File: config.mk
export PLATFORM = asap7
export DESIGN_NAME = xor_stream_accum
export DESIGN_NICKNAME = d
export VERILOG_FILES = /design/src/rtl/xor_stream_accum.sv
export SDC_FILE = /design/constraint.sdc
export NUM_CORES = 1
export LEC_CHECK = 0
export BUFFER_PORTS_ARGS = -buffer_cell BUFx2_ASAP7_75t_R
export CORE_ASPECT_RATIO = 0.9
export CORE_MARGIN = 1.5
export CORE_UTILIZATION = 59
export CORNER = TC
export CTS_CLUSTER_SIZE = 16
export DETAILED_ROUTE_END_ITERATION = 8
export PLACE_DENSITY = 0.86
export SLEW_MARGIN = 40
export SYNTH_ARGS = -nofsm -noshare
export SYNTH_HDL_FRONTEND = slang
export SYNTH_SLANG_ARGS = --single-unit
File: constraint.sdc
# times in ps, capacitances in fF
create_clock -name CLK -period 800 [get_ports CLK]
set_clock_uncertainty 15 [all_clocks]
set_input_delay 0 -clock CLK [delete_from_list [all_inputs] [get_ports CLK]]
set_output_delay 0 -clock CLK [all_outputs]
set_load 2 [all_outputs]
File: src/rtl/xor_stream_accum.sv
// xor_stream_accum: registered bitwise XOR of CHANNELS lanes, per beat (MODE=0) or folded
// over a packet ending at IN_LAST (MODE=1). Define XOR_STREAM_PARITY_EN to add OUT_PARITY.
module xor_stream_accum #(
  parameter int WIDTH    = 8,
  parameter int CHANNELS = 4,
  parameter int CNT_W    = 8
) (
  input  logic                      CLK,
  input  logic                      RSTn,
  input  logic                      CLR,
  input  logic                      MODE,
  input  logic                      IN_VALID,
  output logic                      IN_READY,
  input  logic [CHANNELS*WIDTH-1:0] IN_DATA,
  input  logic                      IN_LAST,
  output logic                      OUT_VALID,
  input  logic                      OUT_READY,
  output logic [WIDTH-1:0]          OUT_DATA,
  output logic                      OUT_LAST,
  output logic [CNT_W-1:0]          OUT_COUNT,
`ifdef XOR_STREAM_PARITY_EN
  output logic                      OUT_PARITY,
`endif
  output logic                      dbg_state
);

  // Handshake: a beat transfers on a rising edge where IN_VALID && IN_READY; a result
  // transfers where OUT_VALID && OUT_READY. A held result blocks new beats, and a result
  // may be consumed and replaced on the same edge.
  typedef enum logic {IDLE = 1'b0, ACCUM = 1'b1} state_t;

  state_t             state, state_n;
  logic [WIDTH-1:0]   acc, acc_n;
  logic [CNT_W-1:0]   cnt, cnt_n, cnt_inc;
  logic [WIDTH-1:0]   lane_xor;
  logic               accept;
  logic               load;
  logic [WIDTH-1:0]   load_data;
  logic               load_last;
  logic [CNT_W-1:0]   load_cnt;

  always_comb begin
    lane_xor = '0;
    for (int k = 0; k < CHANNELS; k++) begin
      lane_xor = lane_xor ^ IN_DATA[k*WIDTH +: WIDTH];
    end
  end

  assign IN_READY  = RSTn && !CLR && (!OUT_VALID || OUT_READY);
  assign accept    = IN_VALID && IN_READY;
  assign cnt_inc   = (cnt == {CNT_W{1'b1}}) ? cnt : cnt + 1'b1;
  assign dbg_state = (state == ACCUM);

  // MODE only matters for the first beat of a packet; once in ACCUM it is ignored.
  always_comb begin
    state_n   = state;
    acc_n     = acc;
    cnt_n     = cnt;
    load      = 1'b0;
    load_data = lane_xor;
    load_last = IN_LAST;
    load_cnt  = CNT_W'(1);
    if (CLR) begin
      state_n = IDLE;
      acc_n   = '0;
      cnt_n   = '0;
    end else if (accept) begin
      case (state)
        IDLE: begin
          if (MODE && !IN_LAST) begin
            state_n = ACCUM;
            acc_n   = lane_xor;
            cnt_n   = CNT_W'(1);
          end else begin
            load = 1'b1;
          end
        end
        ACCUM: begin
          if (IN_LAST) begin
            load      = 1'b1;
            load_data = acc ^ lane_xor;
            load_last = 1'b1;
            load_cnt  = cnt_inc;
            state_n   = IDLE;
            acc_n     = '0;
            cnt_n     = '0;
          end else begin
            acc_n = acc ^ lane_xor;
            cnt_n = cnt_inc;
          end
        end
        default: state_n = IDLE;
      endcase
    end
  end

  always_ff @(posedge CLK or negedge RSTn) begin
    if (!RSTn) begin
      state <= IDLE;
      acc   <= '0;
      cnt   <= '0;
    end else begin
      state <= state_n;
      acc   <= acc_n;
      cnt   <= cnt_n;
    end
  end

  // Load only happens on an accept, which already implies the old result is gone or leaving.
  always_ff @(posedge CLK or negedge RSTn) begin
    if (!RSTn) begin
      OUT_VALID <= 1'b0;
      OUT_DATA  <= '0;
      OUT_LAST  <= 1'b0;
      OUT_COUNT <= '0;
    end else if (load) begin
      OUT_VALID <= 1'b1;
      OUT_DATA  <= load_data;
      OUT_LAST  <= load_last;
      OUT_COUNT <= load_cnt;
    end else if (OUT_VALID && OUT_READY) begin
      OUT_VALID <= 1'b0;
    end
  end

`ifdef XOR_STREAM_PARITY_EN
  always_ff @(posedge CLK or negedge RSTn) begin
    if (!RSTn) begin
      OUT_PARITY <= 1'b0;
    end else if (load) begin
      OUT_PARITY <= ^load_data;
    end
  end
`endif

endmodule
==> impl_metrics.toml, run 1 <==
[cts]
ctsResizeCount = 0
clk_pin_slew_ps = 33
numCtsBuffers = 5
cts_sinks = 35
cts_tree = "done"
clockBufferDepth = 2
postCtsSetupBuffers = 0
htree_levels = 2
clockRootBuffer = "BUFx2"
clock_latency_ps = 53

[synth]
postSynth.asyncResetShare_pct = 100
ys_seq_area_share_pct = 40.2
synthTopCellsByCount = "47 x INVx1, 35 x DFFASRHQNx1, 30 x AO21x1, 25 x XNOR2x2, 14 x OR2x2"
synth-main-ff-cell = "DFFASRHQNx1"
synth.area.top_cells = "DFFASRHQNx1 40%, XNOR2x2 12%, AO21x1 7.9%"
avgSynthCellArea_um2 = 0.137
synth_area_um2 = 33.0
yosys_warnings = 1
ys_types = 29
yosysMostFrequentCell = "INVx1"
synth_top_cell_area_share_pct = 40.2
ys_ff_latch = 35
syn-instance-count = 242
synth_largest_area_cell = "DFFASRHQNx1"

[drt]
wl_m3_um = 317
drcViolationCount = 0
vias_per_cell = 6.32
wl_m4_um = 100
drt-initial-drc-count = 58
routed_wl_um = 676
detailedRoute.firstPassIterationCount = 3
num_vias = 2515
wl_per_cell_um = 1.70
routedLengthm2_um = 220
ant_nets = 0

[cells_and_area]
n_antenna_cell = 0
area_growth_pct = 24.6
layout-drive-gt1-share_pct = 46.3
final_nets = 386
fin_area_um2 = 41.2

[setup_path]
cpMaxStageDelayCell = "DFFASRHQNx1"
path_max_fanout = 10
endpoint_kind = "flip-flop"
required_ps = 820
worst_path_dominant_cell_family = "simple AND/OR/NAND/NOR gates"
path_cells = "OR4x2 -> OR3x1 -> NOR3x2 -> AO21x1 -> AO32x2"
crit_type = "reg2reg"
cp.buffers_inverters = 0
critPathLaunchType = "flip-flop"
arrival_ps = 356
max_stage_delay_ps = 92

[power_and_ir_drop]
power_leakage_uw = 0.0299
total_power_uw = 115
p_per_area_nw_per_um2 = 2790
vdd_drop_max_v = 0.000839

[grt]
grt_pass1_wl_um = 1100
grt_use_m2_pct = 17.2
grt_max_degree = 36
grt_use_m3_pct = 14.6
busiest_layer = "M2"
track_usage_pct = 7.73
m4_usage_pct = 2.83
grt_pass1_vias = 2313
grt-ovfl-total = 0

[sta]
max_freq_mhz = 2980
hold_viol_final = 0
finalSetupTns_ps = 0
finalCritPeriodShare_pct = 42.0
finalSetupViolations = 0
worst_pin_slew_ps = 154
period_minus_slack_ps = 336
maxSlewHeadroom_pct = 51.8
drv_slew = 0
rsz0062_at_grt = "false"

[floorplanning]
fp.dieH_um = 10.1
ios = 59
start_util_pct = 62.5
coreArea_um2 = 52.9
die_w_um = 10.9
die-area_um2 = 110
rows = 25

[flow_run]
max-cap-violations = 0

[placed_design]
numPortBuffers = 58
place_area_um2 = 39.4
place.gp.congestion = 0.535
hpwl_um = 505

[worst_hold_path]
hp-class = "in2reg"

[run_status]
status = "completed"
kinds of logic (layout without fill, tap and decap cells):
| family | Yosys count | count (layout) | synth area share (%) |
|---|---|---|---|
| simple gates | 52 | 52 | 14.8 |
| buf+inv | 56 | 128 | 8.83 |
| compound gates | 66 | 66 | 20.5 |
| xor+xnor | 32 | 32 | 15.5 |
| flops | 35 | 35 | 40.2 |
| other cells | 1 | 35 | 0.132 |
worst reg2reg max path, stage delays in order (launching register included):
cell and delay (ps):
DFFASRHQNx1 92, OR4x2 65, OR3x1 60, NOR3x2 36
AO21x1 25, AO32x2 27
metrics by stage:
stage | util [%] | cells | setup slack [ps] | hold slack [ps]
floorplan | - | 276 | 506 | -36.2
global placement | 74.5 | 375 | 474 | 18.3
detailed placement | 74.5 | 375 | 469 | 19.0
CTS | 77.9 | 398 | 468 | 6.21
global route | 77.9 | 398 | 460 | 3.47
finish | 77.9 | 398 | 464 | 6.27
power breakdown:
part           leakage [uW]  internal, uW  switching [uW]
sequential          0.00527          39.3            2.25
combinational        0.0239          23.8            19.1
clock              0.000784          14.0            16.4
total                0.0299          77.1            37.8
routing by layer:
layer  up-vias  share of wire (%)
M1         962                  -
M2        1315                 33
M3         208                 47
M4          30                 15
M5           0                5.5
M6           0                  0
M7           -                  0
layout make-up:
cell class / instances / area, um2
timing repair buffer: 73 / 5.32
sequential: 35 / 13.3
inverter: 47 / 2.06
clock buffer: 8 / 0.714
multi-input combinational: 150 / 16.8
tie: 35 / 1.53
fill: 288 / 11.7
tap: 50 / 1.46
registers in the layout, indices dropped and copies added (netlist names):
signal     count
dbg_state      1
OUT_VALID      1
OUT_DATA       8
OUT_COUNT      8
cnt            8
acc            8
OUT_LAST       1
placed cells by master, fill, tap and decap left out, types with 2 or more instances in the layout:
cell type	Yosys	routed
BUFx2	3	80
INVx1	47	47
DFFASRHQNx1	35	35
TIEHIx1	1	35
AO21x1	30	30
XNOR2x2	25	25
OR2x2	14	14
AO32x1	11	11
OA21x2	10	10
AND2x2	10	10
XOR2x2	7	7
NAND2x1	7	7
NOR2x1	6	6
OR3x1	6	6
OAI21x1	5	5
OA211x2	3	3
AND3x1	2	2
OR4x2	2	2
AO21x2	2	2
AO32x2	2	2
AO22x2	2	2
path summary, 6_finish.rpt:
check | startpoint | end | slack [ps] | depth (start not counted)
min in group asynchronous | RSTn | cnt[7] | 8 | 4
worst min register to register | OUT_LAST | OUT_LAST | 43 | 1
worst min-delay path | IN_DATA[30] | acc[6] | 6 | 4
worst max register to register | cnt[0] | OUT_COUNT[3] | 464 | 5
max in group asynchronous | RSTn | OUT_COUNT[2] | 720 | 4
worst max-delay path | cnt[0] | OUT_COUNT[3] | 464 | 5
what timing repair did:
item / CTS / global route
hold endpoints to repair: 46 / 0
setup endpoints to repair: 0 / 0
hold buffers: 15 / 0
No activity file was read; power rests on OpenSTA's default activity.
==> run 2, diff against run 1 <==
--- a/config.mk
+++ b/config.mk
@@ -5,14 +5,15 @@
 export SDC_FILE = /design/constraint.sdc
 export NUM_CORES = 1
 export LEC_CHECK = 0
+export ABC_AREA = 1
 export BUFFER_PORTS_ARGS = -buffer_cell BUFx2_ASAP7_75t_R
 export CORE_ASPECT_RATIO = 0.9
 export CORE_MARGIN = 1.5
-export CORE_UTILIZATION = 59
+export CORE_UTILIZATION = 56
 export CORNER = TC
 export CTS_CLUSTER_SIZE = 16
 export DETAILED_ROUTE_END_ITERATION = 8
-export PLACE_DENSITY = 0.86
+export PLACE_DENSITY = 0.81
 export SLEW_MARGIN = 40
 export SYNTH_ARGS = -nofsm -noshare
 export SYNTH_HDL_FRONTEND = slang
==> constraint.sdc (replaced) <==
# times in ps, capacitances in fF
create_clock -name CLK -period 320 [get_ports CLK]
set_clock_uncertainty 15 [all_clocks]
set_input_delay 0 -clock CLK [delete_from_list [all_inputs] [get_ports CLK]]
set_output_delay 0 -clock CLK [all_outputs]
set_load 2 [all_outputs]
==> impl_metrics.toml, run 2 <==
[run_status]
status = "completed"

[drt]
wl_m4_um = 66
wl_per_cell_um = 1.65
detailedRoute.firstPassIterationCount = 3
routed_wl_um = 692
drt-initial-drc-count = 46
vias_per_cell = 6.03
ant_nets = 0
wl_m3_um = 345
routedLengthm2_um = 234
drcViolationCount = 0
num_vias = 2533

[placed_design]
place.gp.congestion = 0.546
hpwl_um = 557
numPortBuffers = 58
pre_cts_slack_ps = 36.7

[synth]
yosysMostFrequentCell = "NOR2x1"
ys_seq_area_share_pct = 36.8
synth_largest_area_cell = "DFFASRHQNx1"
synth_top_cell_area_share_pct = 36.8
synth.area.top_cells = "DFFASRHQNx1 37%, XOR2x2 11%, NOR2x1 8.7%"
syn-instance-count = 253
ys_ff_latch = 35
postSynth.asyncResetShare_pct = 100
synthTopCellsByCount = "36 x NOR2x1, 35 x DFFASRHQNx1, 35 x INVx1, 25 x OAI21x1, 25 x XOR2x2"
synth_area_um2 = 36.0
synth-main-ff-cell = "DFFASRHQNx1"
avgSynthCellArea_um2 = 0.142
ys_types = 28
yosys_warnings = 1

[sta]
rsz0062_at_grt = "false"
drv_slew = 0
finalCritPeriodShare_pct = 90.4
hold_viol_final = 0
worst_pin_slew_ps = 127
max_freq_mhz = 3460
finalSetupViolations = 0
period_minus_slack_ps = 289
finalSetupTns_ps = 0
maxSlewHeadroom_pct = 60.4
fin_ws_ps = 30.9

[power_and_ir_drop]
vdd_drop_max_v = 0.00250
power_leakage_uw = 0.0304
p_per_area_nw_per_um2 = 6940

[cells_and_area]
n_antenna_cell = 0
layout-drive-gt1-share_pct = 37.2
final_common_cell = "BUFx2"
layout_common_cells = "81 x BUFx2, 36 x NOR2x1, 35 x DFFASRHQNx1, 35 x TIEHIx1, 35 x INVx1"
final_nets = 404
final_core_util_pct = 73.2
area_growth_pct = 24.8
n_fill_cell = 335

[cts]
numCtsBuffers = 5
cts_tree = "done"
clockBufferDepth = 2
clk_pin_slew_ps = 31
clock_latency_ps = 51
htree_levels = 2
clockRootBuffer = "BUFx2"
cts_sinks = 35
postCtsSetupBuffers = 0

[setup_path]
path_max_fanout = 15
arrival_ps = 310
critPathLaunchType = "flip-flop"
crit_type = "reg2reg"
endpoint_kind = "flip-flop"
required_ps = 341

[floorplanning]
rows = 27
die_w_um = 11.5
fp.dieH_um = 10.6
start_util_pct = 58.7
ios = 59
die-area_um2 = 122
coreArea_um2 = 61.4

[grt]
grt_pass1_wl_um = 1170
grt_use_m2_pct = 14.9
grt_use_m3_pct = 15.3
grt_pass1_vias = 2535
busiest_layer = "M3"
m4_usage_pct = 2.61
track_usage_pct = 7.34
grt_max_degree = 29
grt-ovfl-total = 0

[flow_run]
max-cap-violations = 0

[worst_hold_path]
hp-class = "in2reg"
[run 2: cell types whose count changed in the layout (fill, tap and decap cells not counted), moves of 14 or more]
cell     before  now
AO21x1       30   13
NOR2x1        6   36
OAI21x1       5   25
OAI22x1       0   15
OR2x2        14    0
XNOR2x2      25   10
XOR2x2        7   25
[run 2: path summary, 6_finish.rpt]
check | start | to | slack, ps | cells after the start
worst max-delay path | OUT_VALID | cnt[0] | 31 | 7
worst min-delay path | IN_DATA[29] | OUT_DATA[5] | 0.9 | 5
worst max register to register | OUT_VALID | cnt[0] | 31 | 7
worst min register to register | acc[0] | acc[0] | 40 | 1
max in group asynchronous | RSTn | dbg_state | 189 | 7
min in group asynchronous | RSTn | acc[4] | 8 | 6
[run 2: routing by layer]
metal / vias to the layer above / share of wire [%]
M2: 1349 / 34
M5: 0 / 6.5
M4: 41 / 9.5
M6: 0 / 0
M1: 997 / -
M3: 146 / 50
M7: - / 0
[run 2: metrics by stage]
step	std cells	hold slack, ps	power (uW)	instance area [um2]
2_1_floorplan	287	-36.2	199	37.5
3_3_place_gp	395	27.1	230	43.0
3_5_place_dp	395	26.4	231	43.0
4_1_cts	420	0.571	313	45.0
5_1_grt	420	0.163	324	45.0
6_report	420	0.869	312	45.0
[run 2: power by group]
part | internal, uW | leakage (uW) | switching (uW)
clock network | 39.7 | 0.000887 | 41.1
registers | 102 | 0.00538 | 7.08
logic | 58.9 | 0.0241 | 63.8
total | 200 | 0.0304 | 112
[run 2: cell families (layout without fill, tap and decap cells)]
family / after synthesis / after routing / share of synthesized area [%]
flip-flops: 35 / 35 / 36.8
AO/OA/AOI/OAI: 67 / 67 / 21.8
other: 1 / 35 / 0.121
XOR/XNOR: 35 / 35 / 15.6
AND/OR/NAND/NOR: 70 / 70 / 18.8
buffers and inverters: 45 / 124 / 6.88
[run 2: critical path, cell delays in order, from the launching register on]
cell and delay [ps]:
DFFASRHQNx1 68, NOR2x1 30, NOR3x2 45, OA21x2 38, NOR2x2 27, NAND2x1 18
OAI21x1 10, BUFx2 20
[run 2: final cells by class]
| cell class | count | area (um2) | share of cell area [%] |
|---|---|---|---|
| clock buffers | 8 | 0.787 | 1.75 |
| inverters | 37 | 1.69 | 3.76 |
| multi-input cells | 172 | 20.3 | 45.0 |
| flip-flops and latches | 35 | 13.3 | 29.5 |
| well taps | 54 | 1.57 | 3.50 |
| tie cells | 35 | 1.53 | 3.40 |
| repair buffers | 79 | 5.88 | 13.1 |
[run 2: what timing repair did]
item                                   4_1_cts  5_1_grt
gates resized for setup                      0        0
hold buffers                                17        0
endpoints found under the hold margin       56        0
==> run 3, diff against run 2 <==
--- a/config.mk
+++ b/config.mk
@@ -5,15 +5,15 @@
 export SDC_FILE = /design/constraint.sdc
 export NUM_CORES = 1
 export LEC_CHECK = 0
-export ABC_AREA = 1
 export BUFFER_PORTS_ARGS = -buffer_cell BUFx2_ASAP7_75t_R
 export CORE_ASPECT_RATIO = 0.9
 export CORE_MARGIN = 1.5
-export CORE_UTILIZATION = 56
+export CORE_UTILIZATION = 55
 export CORNER = TC
 export CTS_CLUSTER_SIZE = 16
 export DETAILED_ROUTE_END_ITERATION = 8
 export PLACE_DENSITY = 0.81
+export RECOVER_POWER = 50
 export SLEW_MARGIN = 40
 export SYNTH_ARGS = -nofsm -noshare
 export SYNTH_HDL_FRONTEND = slang
==> impl_metrics.toml, run 3 (synthesis results as in run 1) <==
[sta]
drv_slew = 0
finalSetupViolations = 0
worst_pin_slew_ps = 152
max_freq_mhz = 3360
finalSetupTns_ps = 0
maxSlewHeadroom_pct = 52.4
rsz0062_at_grt = "false"
hold_viol_final = 0
finalCritPeriodShare_pct = 92.9
period_minus_slack_ps = 297

[cells_and_area]
area_growth_pct = 28.5
n_fill_cell = 309
layout-drive-gt1-share_pct = 48.3
final_common_cell = "BUFx2"
seqCellArea_um2 = 13.3
multi_input_area_um2 = 16.8
final_nets = 400
layout.cells.non_filler = 414
n_antenna_cell = 0
layout_common_cells = "83 x BUFx2, 47 x INVx1, 35 x DFFASRHQNx1, 35 x TIEHIx1, 30 x AO21x1"

[setup_path]
cpMaxStageDelayCell = "OR5x1"
arrival_ps = 319
setup.worst_path.start = "OUT_VALID"
crit_type = "reg2reg"
required_ps = 342
max_stage_delay_ps = 83
critPathLaunchType = "flip-flop"
r2r_start = "OUT_VALID"
path_max_fanout = 11
endpoint_kind = "flip-flop"
path_cells = "NOR2x1 -> OR5x1 -> OR3x1 -> XNOR2x2 -> AO21x1"

[cts]
numCtsBuffers = 5
ctsResizeCount = 0
clockBufferDepth = 2
clockRootBuffer = "BUFx2"
cts_sinks = 35
cts_tree = "done"
clock_latency_ps = 53
htree_levels = 2
clk_pin_slew_ps = 35

[power_and_ir_drop]
p_int_uw = 197
p_sw_uw = 97.9
power_leakage_uw = 0.0322
p_per_area_nw_per_um2 = 6960
combPwrFrac_pct = 37.2
vdd_drop_max_v = 0.00170
switching_share_pct = 33.2
power_frac_clock_pct = 28.2
p_seq_share_pct = 34.7

[placed_design]
place.gp.congestion = 0.558
dpl.cell_count = 387
numPortBuffers = 58
hpwl_um = 522

[floorplanning]
rows = 26
fp.dieH_um = 10.4
die-area_um2 = 116
die_w_um = 11.2
start_util_pct = 57.7
ios = 59
coreArea_um2 = 57.2

[drt]
drcViolationCount = 0
num_vias = 2604
wl_per_cell_um = 1.64
vias_per_cell = 6.29
routed_wl_um = 681
ant_nets = 0
drt-initial-drc-count = 68
detailedRoute.firstPassIterationCount = 4

[grt]
grt-ovfl-total = 0
grt_max_degree = 36
grt_pass1_wl_um = 1150
track_usage_pct = 7.53
grt_pass1_vias = 2427

[worst_hold_path]
hp-class = "in2reg"
min_from = "CLR"

[flow_run]
max-cap-violations = 0

[run_status]
status = "completed"
run 3: cell count changes in the layout (fill, tap and decap cells not counted), sizes merged, moves of 15 or more:
cell,before,now
XOR2,25,7
OR2,0,15
AO21,13,32
OAI22,15,0
OAI21,25,5
NOR2,37,6
XNOR2,10,25
run 3: area by class of cell:
class	instances	area share [%]
inverters	47	4.84
repair buffers	87	15.2
tie cells	35	3.61
well taps	52	3.57
multi-input cells	150	39.6
clock inverters	1	0.206
clock buffers	7	1.68
flip-flops and latches	35	31.2
run 3: timing repair:
| item | in CTS | in global routing |
|---|---|---|
| setup buffers | 0 | 0 |
| hold buffers | 19 | 0 |
| endpoints found under the hold margin | 46 | 0 |
| setup endpoints to repair | 0 | 0 |
run 3: critical path, delay by kind of cell, from the launching register on:
family           cells  cell delay [ps]
AO/OA/AOI/OAI        1               18
XOR/XNOR             1               29
flip-flops           1               70
AND/OR/NAND/NOR      3              146
run 3: final timing paths:
path | end | slack, ps | cells past startpoint
hold reg to reg | OUT_LAST | 42 | 1
max in group asynchronous | acc[3] | 192 | 7
hold / removal | OUT_LAST | 2 | 4
min in group asynchronous | OUT_VALID | 18 | 7
setup / recovery | OUT_DATA[6] | 23 | 5
setup reg to reg | OUT_DATA[6] | 23 | 5
run 3: power by group through the flow:
stage	clock, uW	combinational [uW]	sequential, uW
after floorplan	0	77.4	105
after CTS	83.0	111	103
after global placement	0	105	105
final	83.2	110	102
after detailed placement	0	106	106
after global routing	86.7	116	103
run 3: per-layer routing:
layer / wire, um / global-route usage (%) / vias to the layer above
M1: - / - / 989
M2: 249 / 18.0 / 1361
M3: 301 / 13.8 / 221
M4: 92 / 2.30 / 33
M5: 38 / 2.92 / 0
M6: 0 / 0 / 0
M7: 0 / 0 / -
run 3: per-stage QoR:
step	hold slack, ps	cell area [um2]	power, uW	setup WS, ps	utilization [%]
finish	2.45	42.5	295	22.7	74.2
global route	4.96	42.5	306	15.9	74.2
CTS	3.98	42.5	296	24.7	74.2
detailed placement	-19.8	40.3	212	30.9	70.4
global placement	-19.6	40.3	211	33.6	70.4
floorplan	-36.2	34.5	183	26.5	-
